<file path="config.mk">
export PLATFORM = ihp-sg13g2
export DESIGN_NAME = seven_seg_scan_ctrl
export DESIGN_NICKNAME = d
export VERILOG_FILES = /design/src/rtl/seven_seg_scan_ctrl.sv
export SDC_FILE = /design/constraint.sdc
export NUM_CORES = 1
export LEC_CHECK = 0
export ABC_CLOCK_PERIOD_IN_PS = 1460
export BUFFER_PORTS_ARGS = -buffer_cell sg13g2_buf_4
export CELL_PAD_IN_SITES_DETAIL_PLACEMENT = 1
export CELL_PAD_IN_SITES_GLOBAL_PLACEMENT = 1
export CORE_UTILIZATION = 49
export DETAILED_ROUTE_END_ITERATION = 8
export PLACE_DENSITY = 0.86
export SLEW_MARGIN = 40
export SYNTH_ARGS = -nofsm -noshare
export SYNTH_HDL_FRONTEND = slang
export SYNTH_SLANG_ARGS = --single-unit
export TNS_END_PERCENT = 20
</file>
<file path="constraint.sdc">
create_clock -name clk -period 1.46 [get_ports clk]
set_clock_uncertainty 0.15 [all_clocks]
set_input_delay 0 -clock clk [delete_from_list [all_inputs] [get_ports clk]]
set_output_delay 0 -clock clk [all_outputs]
set_load 0.05 [all_outputs]
</file>
<file path="src/rtl/seven_seg_scan_ctrl.sv">
// Four-digit multiplexed seven-segment scan controller with frame-aligned double buffering.
// Optional leading-zero blanking is enabled by defining LEADING_ZERO_BLANK_EN.
module seven_seg_scan_ctrl #(
    parameter int CLK_DIV = 50000,
    parameter int GUARD   = 16
) (
    input  logic        clk,
    input  logic        rst,
    input  logic        load,
    input  logic [15:0] value_in,
    input  logic [3:0]  dp_in,
    output logic [3:0]  bcd_out,
    output logic [3:0]  an,
    output logic        dp,
    output logic        frame_tick
);

    localparam int CW = $clog2(CLK_DIV);
    localparam logic [CW-1:0] LAST    = CW'(CLK_DIV - 1);
    localparam logic [CW-1:0] GUARD_C = CW'(GUARD);

    logic [CW-1:0] cnt;
    logic [1:0]    idx;
    logic [15:0]   shadow_val;
    logic [3:0]    shadow_dp;
    logic [15:0]   active_val;
    logic [3:0]    active_dp;
    logic          pending;

    logic          slot_end;
    logic          wrap;
    logic [3:0]    nibble;
    logic          digit_dp;
    logic          blank;
    logic          dark;
    logic [3:0]    an_next;
    logic          dp_next;

    assign slot_end = (cnt == LAST);
    assign wrap     = slot_end && (idx == 2'd3);

    // A load landing on the frame wrap bypasses the shadow so the new frame shows it at once.
    always_ff @(posedge clk) begin
        if (rst) begin
            cnt        <= '0;
            idx        <= 2'd0;
            shadow_val <= 16'h0000;
            shadow_dp  <= 4'h0;
            active_val <= 16'h0000;
            active_dp  <= 4'h0;
            pending    <= 1'b0;
        end else begin
            cnt <= slot_end ? '0 : cnt + CW'(1);
            if (slot_end) begin
                idx <= idx + 2'd1;
            end
            if (wrap) begin
                if (load) begin
                    active_val <= value_in;
                    active_dp  <= dp_in;
                    pending    <= 1'b0;
                end else if (pending) begin
                    active_val <= shadow_val;
                    active_dp  <= shadow_dp;
                    pending    <= 1'b0;
                end
            end else if (load) begin
                shadow_val <= value_in;
                shadow_dp  <= dp_in;
                pending    <= 1'b1;
            end
        end
    end

    always_comb begin
        nibble   = 4'h0;
        digit_dp = 1'b0;
        blank    = 1'b0;
        case (idx)
            2'd0: begin nibble = active_val[3:0];   digit_dp = active_dp[0]; end
            2'd1: begin nibble = active_val[7:4];   digit_dp = active_dp[1]; end
            2'd2: begin nibble = active_val[11:8];  digit_dp = active_dp[2]; end
            default: begin nibble = active_val[15:12]; digit_dp = active_dp[3]; end
        endcase
`ifdef LEADING_ZERO_BLANK_EN
        // A requested decimal point keeps an otherwise-blank zero digit lit.
        case (idx)
            2'd1:    blank = (active_val[15:4] == 12'h000) && !active_dp[1];
            2'd2:    blank = (active_val[15:8] == 8'h00)   && !active_dp[2];
            2'd3:    blank = (active_val[15:12] == 4'h0)   && !active_dp[3];
            default: blank = 1'b0;
        endcase
`else
        blank = 1'b0;
`endif
        dark    = (cnt < GUARD_C) || blank;
        an_next = dark ? 4'b1111 : ~(4'b0001 << idx);
        dp_next = dark ? 1'b1 : ~digit_dp;
    end

    always_ff @(posedge clk) begin
        if (rst) begin
            an         <= 4'b1111;
            bcd_out    <= 4'h0;
            dp         <= 1'b1;
            frame_tick <= 1'b0;
        end else begin
            an         <= an_next;
            bcd_out    <= nibble;
            dp         <= dp_next;
            frame_tick <= wrap;
        end
    end

endmodule

</file>
<file path="ihp-sg13g2_excerpts/config.mk">
# From ihp-sg13g2/config.mk (excerpt)
# A value set with ?= is a default, which the design's own settings replace.
export DONT_USE_CELLS += \
sg13g2_lgcp_1 \
sg13g2_sighold \
sg13g2_slgcp_1 \
sg13g2_dfrbp_2
export CORE_MARGIN ?= 17.5
export PLACE_DENSITY ?= 0.65
export MIN_ROUTING_LAYER    ?= Metal2
export MAX_ROUTING_LAYER    ?= Metal5
</file>
<file path="ihp-sg13g2_excerpts/tech.lef">
# From ihp-sg13g2/lef/sg13g2_tech.lef (excerpt)
LAYER Metal2
  TYPE ROUTING ;
  DIRECTION VERTICAL ;
  PITCH 0.48 ;
  WIDTH 0.20 ;
END Metal2
LAYER Metal3
  TYPE ROUTING ;
  DIRECTION HORIZONTAL ;
  PITCH 0.42 ;
  WIDTH 0.20 ;
END Metal3
LAYER Metal4
  TYPE ROUTING ;
  DIRECTION VERTICAL ;
  PITCH 0.48 ;
  WIDTH 0.20 ;
END Metal4
LAYER Metal5
  TYPE ROUTING ;
  DIRECTION HORIZONTAL ;
  PITCH 0.42 ;
  WIDTH 0.20 ;
END Metal5
# From ihp-sg13g2/lef/sg13g2_stdcell.lef (excerpt)
SITE CoreSite
  CLASS CORE ;
  SIZE 0.48 BY 3.78 ;
END CoreSite
</file>
<file path="ihp-sg13g2_excerpts/setRC.tcl">
# From ihp-sg13g2/setRC.tcl (excerpt)
# Resistance in kohm and capacitance in pF, per um of wire. Final timing uses extracted values instead.
set_layer_rc -layer Metal2 -resistance 2.53519E-03 -capacitance 1.69121E-04
set_layer_rc -layer Metal3 -resistance 1.54329E-03 -capacitance 1.82832E-04
set_layer_rc -layer Metal4 -resistance 6.31424E-04 -capacitance 1.66454E-04
set_layer_rc -layer Metal5 -resistance 6.84051E-04 -capacitance 8.57431E-05
set_wire_rc -signal -resistance 2.07259E-03 -capacitance 1.73072E-04
set_wire_rc -clock -resistance 2.48603E-03 -capacitance 1.44812E-04
</file>
<file path="ihp-sg13g2_excerpts/cells.lib">
/* Parts of the Liberty data used for synthesis and timing (excerpt, values as in the source). It
   holds, for a selection of cell families, the type with the most total area after synthesis (run
   1). Some cells of the worst setup path after synthesis (run 1) are included. Delay tables are
   given for some arcs of that path, cut to the rows and columns near its slews and loads.
   Everything else is left out. */
/* ihp-sg13g2/lib/sg13g2_stdcell_typ_1p20V_25C.lib */
library (sg13g2_stdcell_typ_1p20V_25C) {
  delay_model : table_lookup;
  capacitive_load_unit (1,pf);
  leakage_power_unit : "1pW";
  time_unit : "1ns";
  voltage_unit : "1V";
  input_threshold_pct_fall : 50;
  input_threshold_pct_rise : 50;
  nom_temperature : 25;
  nom_voltage : 1.2;
  output_threshold_pct_fall : 50;
  output_threshold_pct_rise : 50;
  slew_lower_threshold_pct_fall : 20;
  slew_lower_threshold_pct_rise : 20;
  slew_upper_threshold_pct_fall : 80;
  slew_upper_threshold_pct_rise : 80;
  operating_conditions (sg13g2_stdcell_typ_1p20V_25C) {
    process : 1;
    temperature : 25;
    voltage : 1.2;
  }
  lu_table_template (TIMING_DELAY_7x7ds1) {
    variable_1 : input_net_transition;
    variable_2 : total_output_net_capacitance;
  }
  cell (sg13g2_and3_1) {
    area : 12.7008;
    cell_leakage_power : 146.662;
    pin (X) {
      direction : "output";
      function : "(A*B*C)";
    }
    pin (A) {
      direction : "input";
      capacitance : 0.00253572;
    }
    pin (B) {
      direction : "input";
      capacitance : 0.00251441;
    }
    pin (C) {
      direction : "input";
      capacitance : 0.00252248;
    }
  }
  cell (sg13g2_and4_1) {
    area : 14.5152;
    pin (X) {
      direction : "output";
      function : "(A*B*C*D)";
      timing () {
        related_pin : "A";
        timing_sense : positive_unate;
        timing_type : combinational;
        cell_rise (TIMING_DELAY_7x7ds1) {
          index_1 ("0.0186, 0.0966, 0.174");
          index_2 ("0.001, 0.0234");
          values ( \
            "0.113783, 0.19665", \
            "0.14386, 0.227413", \
            "0.168425, 0.252895" \
          );
        }
      }
    }
    pin (A) {
      direction : "input";
      capacitance : 0.00236977;
    }
    pin (B) {
      direction : "input";
      capacitance : 0.00249579;
    }
    pin (C) {
      direction : "input";
      capacitance : 0.00249119;
    }
    pin (D) {
      direction : "input";
      capacitance : 0.00249915;
    }
  }
  cell (sg13g2_buf_4) {
    area : 14.5152;
    pin (X) {
      direction : "output";
      function : "A";
      timing () {
        related_pin : "A";
        timing_sense : positive_unate;
        timing_type : combinational;
        cell_rise (TIMING_DELAY_7x7ds1) {
          index_1 ("0.0186, 0.0966, 0.174");
          index_2 ("0.001, 0.0936");
          values ( \
            "0.0708627, 0.146472", \
            "0.112562, 0.189354", \
            "0.142069, 0.221334" \
          );
        }
        cell_fall (TIMING_DELAY_7x7ds1) {
          index_1 ("0.0186, 0.0966");
          index_2 ("0.001, 0.0936, 0.156");
          values ( \
            "0.0624446, 0.126646, 0.162059", \
            "0.0998451, 0.165055, 0.200625" \
          );
        }
      }
    }
    pin (A) {
      direction : "input";
      capacitance : 0.00370215;
    }
  }
  cell (sg13g2_dfrbpq_1) {
    area : 48.9888;
    cell_leakage_power : 510.516;
    pin (Q) {
      direction : "output";
      function : "IQ";
      timing () {
        related_pin : "CLK";
        timing_sense : non_unate;
        timing_type : rising_edge;
        cell_rise (TIMING_DELAY_7x7ds1) {
          index_1 ("0.0186, 0.0966");
          index_2 ("0.001, 0.0234");
          values ( \
            "0.156312, 0.221556", \
            "0.193883, 0.259702" \
          );
        }
      }
    }
    pin (CLK) {
      direction : "input";
      capacitance : 0.00276968;
    }
    pin (D) {
      direction : "input";
      capacitance : 0.00141962;
    }
    pin (RESET_B) {
      direction : "input";
      capacitance : 0.00508666;
    }
    ff (IQ,IQN) {
      clear : "RESET_B'";
      clocked_on : "CLK";
      next_state : "D";
    }
  }
  cell (sg13g2_nand2b_1) {
    area : 9.072;
    pin (Y) {
      direction : "output";
      function : "!(!A_N*B)";
      timing () {
        related_pin : "A_N";
        timing_sense : positive_unate;
        timing_type : combinational;
        cell_rise (TIMING_DELAY_7x7ds1) {
          index_1 ("0.0186, 0.0966");
          index_2 ("0.001, 0.0234, 0.039");
          values ( \
            "0.0520899, 0.117563, 0.161084", \
            "0.0854411, 0.151485, 0.195193" \
          );
        }
      }
    }
    pin (A_N) {
      direction : "input";
      capacitance : 0.00224218;
    }
    pin (B) {
      direction : "input";
      capacitance : 0.00302537;
    }
  }
  cell (sg13g2_nand4_1) {
    area : 10.8864;
    cell_leakage_power : 91.5718;
    pin (Y) {
      direction : "output";
      function : "!(A*B*C*D)";
    }
    pin (A) {
      direction : "input";
      capacitance : 0.00287103;
    }
    pin (B) {
      direction : "input";
      capacitance : 0.00301034;
    }
    pin (C) {
      direction : "input";
      capacitance : 0.00302907;
    }
    pin (D) {
      direction : "input";
      capacitance : 0.00299934;
    }
  }
  cell (sg13g2_nor4_2) {
    area : 21.7728;
    cell_leakage_power : 199.535;
    pin (Y) {
      direction : "output";
      function : "!(A+B+C+D)";
      timing () {
        related_pin : "B";
        timing_sense : negative_unate;
        timing_type : combinational;
        cell_rise (TIMING_DELAY_7x7ds1) {
          index_1 ("0.0186, 0.0966");
          index_2 ("0.001, 0.0468");
          values ( \
            "0.106402, 0.381209", \
            "0.131772, 0.407908" \
          );
        }
      }
    }
    pin (A) {
      direction : "input";
      capacitance : 0.00575888;
    }
    pin (B) {
      direction : "input";
      capacitance : 0.00571716;
    }
    pin (C) {
      direction : "input";
      capacitance : 0.00567206;
    }
    pin (D) {
      direction : "input";
      capacitance : 0.00553397;
    }
  }
}
</file>
# [Cells and area after synthesis (run 1), for the excerpt's cell types]
[synth_cell_usage] cell_type="dfrbpq_1" count=69 area_um2=3380.2
[synth_cell_usage] cell_type="nor4_2" count=21 area_um2=457.2
[synth_cell_usage] cell_type="nand4_1" count=26 area_um2=283.0
[synth_cell_usage] cell_type="and3_1" count=21 area_um2=266.7
[synth_cell_usage] cell_type="nand2b_1" count=20 area_um2=181.4
[synth_cell_usage] cell_type="buf_4" count=9 area_um2=130.6
[synth_cell_usage] cell_type="and4_1" count=2 area_um2=29.0
[synth_cell_usage] cell_type="types not in the excerpt (25)" count=290 area_um2=2815.2
[synth_cell_usage] cell_type="total" count=458 area_um2=7543.5

# [Worst setup path after synthesis (run 1), arc by arc]
# Ideal clock, no wire load.
[synth_path_start] kind="register -> register" launch_clock_arrival_ns=0.0000
[synth_arcs] cell_type="dfrbpq_1" pins="CLK -> Q" edge_in_out="rise -> rise" in_slew_ns=0.0000 fanout=1 output_load_pF=0.0087 cell_delay_ns=0.1698 t_out_ns=0.1698
[synth_arcs] cell_type="buf_8" pins="A -> X" edge_in_out="rise -> rise" in_slew_ns=0.0467 fanout=6 output_load_pF=0.0198 cell_delay_ns=0.0769 t_out_ns=0.2467
[synth_arcs] cell_type="and4_1" pins="A -> X" edge_in_out="rise -> rise" in_slew_ns=0.0247 fanout=1 output_load_pF=0.0039 cell_delay_ns=0.1267 t_out_ns=0.3734
[synth_arcs] cell_type="buf_4" pins="A -> X" edge_in_out="rise -> rise" in_slew_ns=0.0426 fanout=6 output_load_pF=0.0206 cell_delay_ns=0.0998 t_out_ns=0.4732
[synth_arcs] cell_type="nand4_1" pins="B -> Y" edge_in_out="rise -> fall" in_slew_ns=0.0387 fanout=1 output_load_pF=0.0036 cell_delay_ns=0.0983 t_out_ns=0.5715
[synth_arcs] cell_type="buf_4" pins="A -> X" edge_in_out="fall -> fall" in_slew_ns=0.0812 fanout=9 output_load_pF=0.0274 cell_delay_ns=0.1110 t_out_ns=0.6824
[synth_arcs] cell_type="buf_4" pins="A -> X" edge_in_out="fall -> fall" in_slew_ns=0.0374 fanout=10 output_load_pF=0.0574 cell_delay_ns=0.1106 t_out_ns=0.7931
[synth_arcs] cell_type="nor4_2" pins="B -> Y" edge_in_out="fall -> rise" in_slew_ns=0.0577 fanout=1 output_load_pF=0.0023 cell_delay_ns=0.1268 t_out_ns=0.9198
[synth_arcs] cell_type="nand2b_1" pins="A_N -> Y" edge_in_out="rise -> rise" in_slew_ns=0.0896 fanout=1 output_load_pF=0.0014 cell_delay_ns=0.0836 t_out_ns=1.0035
[synth_capture] t_arrival_ns=1.0035 required_ns=1.1927 setup_slack_ns=0.1892

==> run summary, run 1 <==
The run finished, with violations left. The checks that failed: fanout limit. The maximum buffer depth of the clock tree is 2, and the fraction of layout cells with a size suffix above 1 is 17.1%. The number of I/O port buffers works out to 32.

CTS placed an instance of sg13g2_buf_4 at the clock tree root. Across all setup checks in the final design, the least slack found is 0.0541 ns. In the detailed route, the total length drawn on Metal4 is 1.18 mm. Slew of the pin with the lowest slew margin: 0.290 ns.

For this run, the total global-route usage over all layers was measured as 9.98%. After detailed routing, the number of remaining DRC violations is 0. The number of antenna cells inserted was 0; the later-pin clock latency in the skew report was 0.34 ns. The highest net fanout along the worst path is 6, and the routed length per instance is 28.2 um. After detailed routing, the wire length on Metal2 is 9.83 mm.

At the worst endpoint, the required time is 1.52 ns. The synthesized design devotes to its leading area cell type 44.8% of total area. Tap insertion was completed with 0 tapcells. In this run, placement finished with an instance count of 588. For this design the ratio of total power to cell area is 446 nW/um^2. After the first detailed-routing iteration, the DRC count stood at 279.

For the global-route wire length before repair, the log shows 28.9 mm. The netlist uses 32 different library cells. The synthesized netlist occupies a cell area of 7540 sq um. Dividing the synthesized area by the synthesized cell count gives 16.5 sq um. The logs give 44.8% for the share of the yosys chip area belonging to registers and 13.8% for the Metal3 usage in global routing. The sort of element at the end of the critical path was a flop.

The maximum achievable frequency was 711 MHz; the die height was 159 um. The critical path is of the in2reg type. Worst setup timing slack at the placement stage: 0.0441 ns. The horizontal die dimension works out to 159 um. After the last flow step, the layout net total stands at 663. The detail route stage leaves a number of antenna-violating nets equal to 0. For this design, the sink count on the clock tree is 69. Layer with the highest usage: Metal2. Largest area contributor in the netlist: sg13g2_dfrbpq_1. Setup repair after global routing could not meet its margin everywhere. From synthesis to final layout, the design area changed by 29.2%.

The main flop type after synthesis was sg13g2_dfrbpq_1. The post-detailed-route via-to-cell ratio works out to 6.17. The logs give 0 for the count of endpoints failing hold in the final timing report and 18.3 mm for the final routed wirelength across all metal layers. After technology mapping, the gate count stands at 458.

For the routability-driven placement congestion ratio, the log shows 0.492. The tightest min-delay check is of the in2reg type. Buffers inserted during clock tree synthesis total 17.

The library cell used most frequently in the layout, excluding fill and tap cells, is sg13g2_tiehi. TritonCTS built the clock tree. The tools report the number of ports placed on the die boundary as 33.

The worst setup path is launched from an input port. In the layout the commonest cells are sg13g2_tiehi (69), sg13g2_dfrbpq_1 (65), sg13g2_buf_1 (53). The number of core rows came out at 32. The peak supply drop came out at 6260 uV. The power after layout was 0.00434 W; the max-cap check violation count was 0. The analysis attributes to cell leakage a power of 312 nW. The logs give 1 for the number of warnings printed during yosys synthesis and 12.1 mm for the post-detailed-placement half-perimeter wirelength. For the max-slew violation count, the log shows 0. The logs give 4 for the total number of H-tree levels and 14900 sq um for the floorplan core area.

The global-route Metal4 utilization came out at 0.551%. Setup violations remaining at the end of the flow were counted as 0. STA puts the critical path data arrival time at 1.46 ns. The final sum of negative setup slack was 0 ns; the number of max-fanout violations in the final report was 1.

Sorting the synthesized cells by area gives the leading types as sg13g2_dfrbpq_1 (45%), sg13g2_nor4_2 (6.1%), sg13g2_nor2b_1 (4.9%). Across all hold checks on the routed design, the worst slack comes to 0.167 ns. The die covers 25300 sq um. The detailed router placed 4005 vias in this run.

After layout, the worst path uses 96.3% of the clock period. The first detailed-routing pass ran for 5 iterations. In this run the register-to-register setup slack is 0.06 ns.

The initial antenna violation count is 0, and the remaining global-route overflow is 0. Clock-pin slew was measured on the worst setup and hold paths at 0.04 ns. The initial utilization of the core area, before any placement, comes to 50.6%. Detailed routing placed a total of 7.30 mm of wire on Metal3.

In this run the tightest slew margin relative to its limit is 88.4%. The pin count of the biggest net entering global routing was 17. The logs give 27.3% for the global-route track usage on Metal2 and 4184 for the number of global-route vias before repair.

After layout, the minimum clock period comes to 1.41 ns. The synthesized flop and latch total is 69, and the count of placed standard cells in the final layout, fillers left out is 649.
## cells in the mapped netlist, types with 5 or more instances
cell and instances:
sg13g2_nand2b_1 20, sg13g2_a22oi_1 20, sg13g2_o21ai_1 22, sg13g2_nor4_2 21
sg13g2_and2_1 8, sg13g2_dfrbpq_1 69, sg13g2_xor2_1 5, sg13g2_buf_2 15
sg13g2_and3_1 21, sg13g2_mux4_1 5, sg13g2_a21oi_1 23, sg13g2_or2_1 22
sg13g2_nand2_1 27, sg13g2_buf_4 9, sg13g2_nand3_1 26, sg13g2_nand4_1 26
sg13g2_nor2_1 17, sg13g2_nor2b_1 41, sg13g2_inv_1 5, sg13g2_buf_1 26
sg13g2_xnor2_1 9
## cell families (layout without fill, tap and decap cells)
| logic type | Yosys count | after routing | share of synthesized area (%) |
|---|---|---|---|
| XOR/XNOR | 14 | 14 | 2.69 |
| multiplexers | 6 | 6 | 2.77 |
| other | 1 | 69 | 0.0962 |
| AND/OR/NAND/NOR | 245 | 245 | 34.2 |
| flip-flops | 69 | 69 | 44.8 |
| buffers and inverters | 57 | 180 | 7.02 |
| AO/OA/AOI/OAI | 66 | 66 | 8.46 |
## metrics by stage
step,utilization (%),area (sq um)
after global placement,58.5,8720
after detailed placement,58.5,8720
final,65.3,9750
after floorplan,-,8040
after global routing,65.3,9750
after CTS,64.7,9650
## state kept, by name, summed over array words and instances, names as in the netlist
name,cells
bcd_out,4
frame_tick,1
shadow_val,16
idx,2
cnt,16
shadow_dp,4
an,4
active_val,16
active_dp,4
pending,1
dp,1
## worst paths after layout
check	cells after the start	startpoint	endpoint
setup / recovery	9	rst	shadow_val[13]
hold / removal	5	value_in[0]	shadow_val[0]
setup reg to reg	7	cnt[6]	active_dp[1]
hold reg to reg	2	idx[0]	idx[0]
## power by group
part	total (W)	internal [W]	switching [W]
registers	0.00259	0.00258	0.0000132
clock network	0.00143	0.000848	0.000582
logic	0.000318	0.000146	0.000172
## repair_timing
action,CTS,global route
endpoints found under the hold margin,41,0
hold buffers,29,0
resized for setup,0,22
setup buffers,0,4
setup endpoints to repair,0,43
## worst max-delay path, cell delays in order
cell                  delay, ns
sg13g2_dlygate4sd3_1       0.36
sg13g2_buf_4               0.11
sg13g2_inv_2               0.06
sg13g2_buf_2               0.12
sg13g2_buf_1               0.12
sg13g2_and3_1              0.10
sg13g2_dlygate4sd3_1       0.39
sg13g2_a22oi_1             0.10
sg13g2_nand3_1             0.10
## final cells by class
cell class              count  area, sq um
fillers                   985         5170
multi-input cells         331         3640
flip-flops and latches     69         3390
repair buffers            147         1740
tie cells                  69          501
clock buffers              17          392
clock inverters            11         59.9
inverters                   5         29.0
## per-layer routing
metal   up-vias  part of all wire, %
Metal1     1978                    -
Metal2     1867                   54
Metal3      160                   40
Metal4        0                  6.4
Metal5        -                    0
Power figures use the tool's default switching activity.
==> run 2: changes to the inputs <==
Settings changed: ABC_CLOCK_PERIOD_IN_PS 1460 to 1200, CORE_UTILIZATION 49 to 44, PLACE_DENSITY 0.86 to 0.82.
Clock period 1.46 ns to 1.2 ns, I/O delays scaled along.
==> run 2 against run 1 <==
The run ends with fanout limit, setup timing unresolved; register-to-register slack worse by 0.25 ns; critical path depth down 1; clock-buffer cell count unchanged; non-clock buffer count is 41 higher; total power increased by 22%; utilization down 2.7 points; worst hold slack worse by 0.016 ns; critical path type is now reg2reg; critical endpoint is now active_val[10]; largest power group unchanged.
==> run summary, run 2 (synthesis results as in run 1) <==
The die is 166 um tall. The number of stages on the worst hold path was 4. Once detailed placement completed, the half-perimeter wirelength came to 12.5 mm.

For this design the ratio of total power to cell area is 506 nW/um^2. The overall die area is 27500 sq um, and the remaining global-route overflow is 0. The endpoint identified for the worst register-to-register timing path is active_val[10]. The largest registers in the layout are active_val x16, cnt x16, shadow_val x16. The post-detailed-route via-to-cell ratio was 6.26.

Total power for the finished layout comes to 0.00531 W. The cell that appears most often on the critical path is sg13g2_buf_1. The routed length per instance was 29.4 um. Measured against its own limit, the worst slew margin works out to 88.7%.

The tools report the floorplan core area as 16800 sq um. The max-slew violation count came out at 0. The tools report the initial antenna violation count as 0.

On the critical path, the stage with the largest delay is an instance of sg13g2_nor4_2. Setup repair after global routing could not meet its margin everywhere. The placed instance area was 9090 sq um; the slew of the pin with the lowest slew margin was 0.283 ns.

The checks that failed: fanout limit, setup timing. For this design the static power due to leakage is 387 nW. At the end of the flow, the number of nets in the layout was 704.

The highest net fanout along the worst path was 6; the total number of tap cells was 0. Kind of start point of the critical path: a flop. The number of buffers and inverters on the critical path is 4. Clock tree synthesis found a total of 69 sinks.

The tools report the final worst slack as -0.194 ns. After layout, the worst path uses 116% of the clock period. Buffer type at the clock tree root: sg13g2_buf_4. The category of cells accounting for the largest share of critical-path delay is simple AND/OR/NAND/NOR gates. The required time at the worst-slack endpoint is 1.26 ns. Counting along the longest clock path gives a buffer depth of 2.

Max-cap violations in this run came to 0. The clock slew at the register clock pins of the worst setup and hold paths is 0.03 ns, and the later-pin clock latency in the skew report is 0.34 ns. Entering global routing, the biggest net connects 17 pins. The number of I/O port buffers came out at 32. The logs give 17 for the number of CTS-inserted buffers and 10500 sq um for the finished layout cell area. The tools report the number of core rows as 34.

The tools report the flop-to-flop setup slack as -0.19 ns. The worst hold path begins at rst. Measured along the x axis, the die boundary spans 166 um. The number of failing setup endpoints in the final timing report is 63.

For this run, the slowest stage of the critical path takes 0.21 ns. The flow ran to the end, but the final reports show violations. After routing, the total negative slack on setup checks comes to -6.76 ns. The first global-routing pass estimated 29.2 mm of wire. The count of endpoints failing hold in the final timing report was 0; the minimum clock period was 1.39 ns. The count of nets left with antenna violations once routing finished came out at 0.

The first-pass iteration count of the detailed router is 4. Routability-driven placement finished with a final weighted congestion of 0.492. The worst register-to-register path has a depth of 8.

The library cells used most frequently in the layout, excluding fill and tap cells, are sg13g2_buf_1 (77), sg13g2_tiehi (69), sg13g2_dfrbpq_1 (67). The worst hold path terminates at active_val[3]. The critical path goes through nor4_2, nand3_1, buf_4, buf_1, buf_8, buf_1, o21ai_1, nand2b_1.

Global routing used 9.30% of the available tracks. The logs give 4316 for the total via count after detailed routing and 4244 for the number of global-route vias before repair. TritonCTS built the clock tree. For the maximum achievable frequency, the log shows 717 MHz. The logs give 1105 for the filler cell count and 1.45 ns for the data arrival time of the critical path. The tightest min-delay check is of the in2reg type. Type of the setup path with the least slack: reg2reg.

The first routing iteration left 300 violations. In this run the critical register-to-register path is launched from cnt[10]. The worst setup path is captured at a flop. For this configuration, the core starts out at a cell density of 45.0%. From synthesis to final layout, the design area changed by 39.2%. During I/O placement, the number of pins put on the boundary was 33. The post-route netlist has 21.4% of its cells at a drive strength greater than 1.

The library cell used most frequently in the layout, excluding fill and tap cells, is sg13g2_buf_1. The H-tree was split into 4 levels. IR analysis of the VDD net gives a maximum drop of 5710 uV. 0 antenna diodes ended up in the layout. The logs give 20.3 mm for the final routed wirelength across all metal layers and 1 for the number of max-fanout violations in the final report.

After detailed routing, the number of remaining DRC violations is 0.
## run 2: cell count changes in the layout (fill, tap and decap cells not counted), moves of 2 or more
cell	change
sg13g2_buf_16	+6
sg13g2_dfrbpq_1	+2
sg13g2_buf_1	+24
sg13g2_buf_4	+7
sg13g2_nor2_1	-8
sg13g2_nand2_1	-4
sg13g2_nand2_2	+4
sg13g2_buf_8	+11
sg13g2_nor2_2	+8
sg13g2_dlygate4sd3_1	-7
sg13g2_dfrbpq_2	-2
## run 2: stage by stage
stage / hold WS, ns / cells / setup WS [ns] / utilization, %
floorplan: 0.0431 / 526 / -0.0441 / -
global placement: 0.0875 / 619 / -0.0900 / 54.2
detailed placement: 0.0895 / 619 / -0.176 / 54.2
CTS: 0.0995 / 676 / -0.115 / 60.4
global route: 0.157 / 690 / -0.333 / 62.6
finish: 0.151 / 690 / -0.194 / 62.6
## run 2: report_power, final
group	switching [W]	internal, W	total (W)
Clock	0.000705	0.00103	0.00174
Sequential	0.0000165	0.00314	0.00316
Combinational	0.000227	0.000191	0.000419
## run 2: layout make-up
| cell class | count | area, sq um | share of cell area [%] |
|---|---|---|---|
| tie | 69 | 501 | 4.77 |
| inverter | 5 | 27.2 | 0.259 |
| timing repair buffer | 188 | 2430 | 23.2 |
| multi-input combinational | 331 | 3710 | 35.3 |
| sequential | 69 | 3380 | 32.2 |
| clock inverter | 11 | 59.9 | 0.570 |
| clock buffer | 17 | 392 | 3.73 |
## run 2: repair_timing
| action | in CTS | in global routing |
|---|---|---|
| resized for setup | 29 | 31 |
| setup buffers | 7 | 14 |
| endpoints found under the setup margin | 60 | 63 |
| endpoints found under the hold margin | 47 | 0 |
| hold buffers | 22 | 0 |
| pin swaps | 24 | 26 |
## run 2: per-layer routing
| layer | wire [um] | share of wire, % | GRT usage, % | vias up |
|---|---|---|---|---|
| Metal5 | 0 | 0 | 0 | - |
| Metal4 | 1030 | 5.1 | 0.263 | 0 |
| Metal3 | 7670 | 38 | 12.6 | 174 |
| Metal2 | 11600 | 57 | 26.0 | 2081 |
| Metal1 | - | - | - | 2061 |
## run 2: how the worst max path moves through the flow
stage                       start              to  slack [ns]  cells past startpoint
after CTS                 cnt[12]  active_val[15]       -0.11                      7
after detailed placement   cnt[3]      frame_tick       -0.18                      6
final                     cnt[10]  active_val[10]       -0.19                      8
after floorplan            cnt[0]    active_dp[0]       -0.04                      8
after global placement     cnt[3]          cnt[6]       -0.09                      6
after global routing      cnt[10]  active_val[10]       -0.33                      8
## run 2: worst reg2reg max path, stage delays in order (launching register included)
cell	delay, ns
sg13g2_dfrbpq_2	0.19
sg13g2_nor4_2	0.21
sg13g2_nand3_1	0.12
sg13g2_buf_4	0.13
sg13g2_buf_1	0.09
sg13g2_buf_8	0.09
sg13g2_buf_1	0.08
sg13g2_o21ai_1	0.12
sg13g2_nand2b_1	0.10
==> run 3: changes to the inputs <==
Settings changed: ABC_CLOCK_PERIOD_IN_PS 1200 to 1300, CORE_UTILIZATION 44 to 49, PLACE_DENSITY 0.82 to 0.86.
Clock period 1.2 ns to 1.3 ns, I/O delays scaled along.
==> run 3 against run 2 <==
The flow still finishes with violations (fanout limit, setup timing); clock power shrank 6%; die area is 8.1% lower; first-iteration DRC count rose by 27%; sequential share of layout area grew 0.91 points; utilization up 6.1 points; largest cell class unchanged.
==> run summary, run 3 (synthesis results as in run 1) <==
The final-stage net count was 682; the flop-to-flop setup slack was -0.12 ns. Port buffering added 32 buffers. In the final layout, the share of cells above drive strength 1 is 20.7%. The minimum clock period works out to 1.42 ns. The final reports fail on fanout limit, setup timing. The max-cap check violation count was 0; the post-detailed-route via-to-cell ratio was 6.56. Tap insertion was completed with 0 tapcells. In the layout the commonest cells are sg13g2_tiehi (69), sg13g2_dfrbpq_1 (61), sg13g2_buf_1 (61). Buffer type at the clock tree root: sg13g2_buf_4.

TritonCTS built the clock tree. The later pin in the worst-skew pair is clocked with a latency of 0.34 ns. The antenna violation net count after detailed routing is 0, and the placed instance area is 8910 sq um. VDD sags by at most 19300 uV. The part of the cycle the worst path needs came out at 109%. The logs give 0 for the initial antenna violation count and 705 MHz for the maximum achievable frequency. Traced cell by cell, the critical path runs through nor4_2, nand3_1, buf_8, buf_16, nor4_2, nand2b_1. The number of antenna cells inserted came out at 0.

The first-pass iteration count of the detailed router is 5. The path class of the tightest hold or removal check is in2reg. The largest registers in the layout are active_val x16, cnt x16, shadow_val x16. After routing the design area is 10200 sq um. The congestion estimate from routability-driven global placement came to 0.478.

Routed length per instance: 32.3 um. The sort of element at the end of the critical path was a flop. CTS saw 69 sinks. The worst slew margin relative to its limit is 90.7%, and the clock slew at the register clock pins of the worst setup and hold paths is 0.03 ns.

After detailed routing, the total wire length is 21.6 mm. The clock passes through at most 2 buffers. The max-slew violation count was 0; the required time at the worst-slack endpoint was 1.36 ns.

The routed layout has 4382 vias. In this run the core area contains 32 standard-cell rows. The number of global-route vias before repair came out at 4276. STA puts the critical path data arrival time at 1.48 ns. The slew of the pin with the lowest slew margin was 0.234 ns. The total overflow left after global routing is 0. The post-synthesis to final-layout area growth was 35.8%. Most repeated library cell on the critical path: sg13g2_nor4_2. The total leakage power is 284 nW. For the number of max-fanout violations in the final report, the log shows 1. Setup repair after global routing could not meet its margin everywhere.

The horizontal die dimension was 159 um. On the critical path, the stage with the largest delay is an instance of sg13g2_nor4_2. The first routing iteration left 381 violations. The run finished, with violations left. Fill cells in the final layout number 975. For the final worst slack, the log shows -0.117 ns. The global-route usage over all layers is 10.7%. The first global-routing pass estimated 30.9 mm of wire. The critical path is of the reg2reg type. The number of failing setup endpoints in the final timing report was 48. Entering global routing, the biggest net connects 17 pins. Along the worst path, the maximum fanout reaches 7.

The overall die area came out at 25300 sq um. On the worst path, the slowest cell contributes a delay of 0.21 ns. For this run, design rule violations remaining after detail routing come to 0.

The die is 159 um tall. CTS built an H-tree with a depth of 4. The library cell used most frequently in the layout, excluding fill and tap cells, is sg13g2_tiehi. Counting the buffers created by CTS gives 17. Starting utilization of the core area: 50.6%.

The power density over cell area came out at 482 nW/um^2. The tools report the count of endpoints failing hold in the final timing report as 0. STA classifies the critical path startpoint as a flop. Pin placement for this block handled 33 I/O pins. The power after layout came out at 0.00494 W.

The floorplan core area was 14900 sq um; the worst setup timing slack at the placement stage was -0.0648 ns. The wire-length estimate of the detail-placed layout is 12.9 mm.
run 3: metrics by stage:
step	std cells	util [%]	hold WS [ns]	TNS (ns)
global placement	604	59.7	0.104	0
detailed placement	604	59.7	0.107	-0.913
finish	668	68.7	0.175	-2.00
global route	668	68.7	0.156	-6.61
floorplan	526	-	0.0431	0
CTS	658	65.6	0.141	-0.206
run 3: area by class of cell:
class                           instances  area (sq um)  share of cell area, %
Sequential cell                        69          3390                   33.1
Clock buffer                           17           392                   3.82
Clock inverter                         11          59.9                  0.584
Timing Repair Buffer                  166          2200                   21.4
Tie cell                               69           501                   4.89
Inverter                                5          27.2                  0.266
Multi-Input combinational cell        331          3680                   35.9
run 3: what timing repair did:
item,in CTS,in global routing
endpoints found under the setup margin,49,63
endpoints found under the hold margin,45,0
hold buffers,22,0
setup buffers,5,11
pin swaps,12,36
gates resized for setup,17,56
run 3: final timing paths:
| path | to | cells after the start | start |
|---|---|---|---|
| setup / recovery | active_val[0] | 6 | cnt[10] |
| hold / removal | active_val[4] | 4 | rst |
| hold reg to reg | idx[0] | 2 | idx[0] |
| setup reg to reg | active_val[0] | 6 | cnt[10] |
run 3: metal layers:
metal | GRT usage, % | vias up | routed length (um)
Metal1 | - | 2021 | -
Metal3 | 13.8 | 236 | 8240
Metal2 | 30.7 | 2123 | 11700
Metal4 | 0.338 | 2 | 1600
Metal5 | 0 | - | 14
run 3: critical path: cells and delay by family (launching register included):
kind          cells  cell delay, ns
simple gates      4            0.72
buf+inv           2            0.24
flops             1            0.19
run 3: power breakdown:
part / internal (W) / switching, W
sequential: 0.00290 / 0.0000164
clock: 0.000953 / 0.000685
combinational: 0.000175 / 0.000210
total: 0.00403 / 0.000912
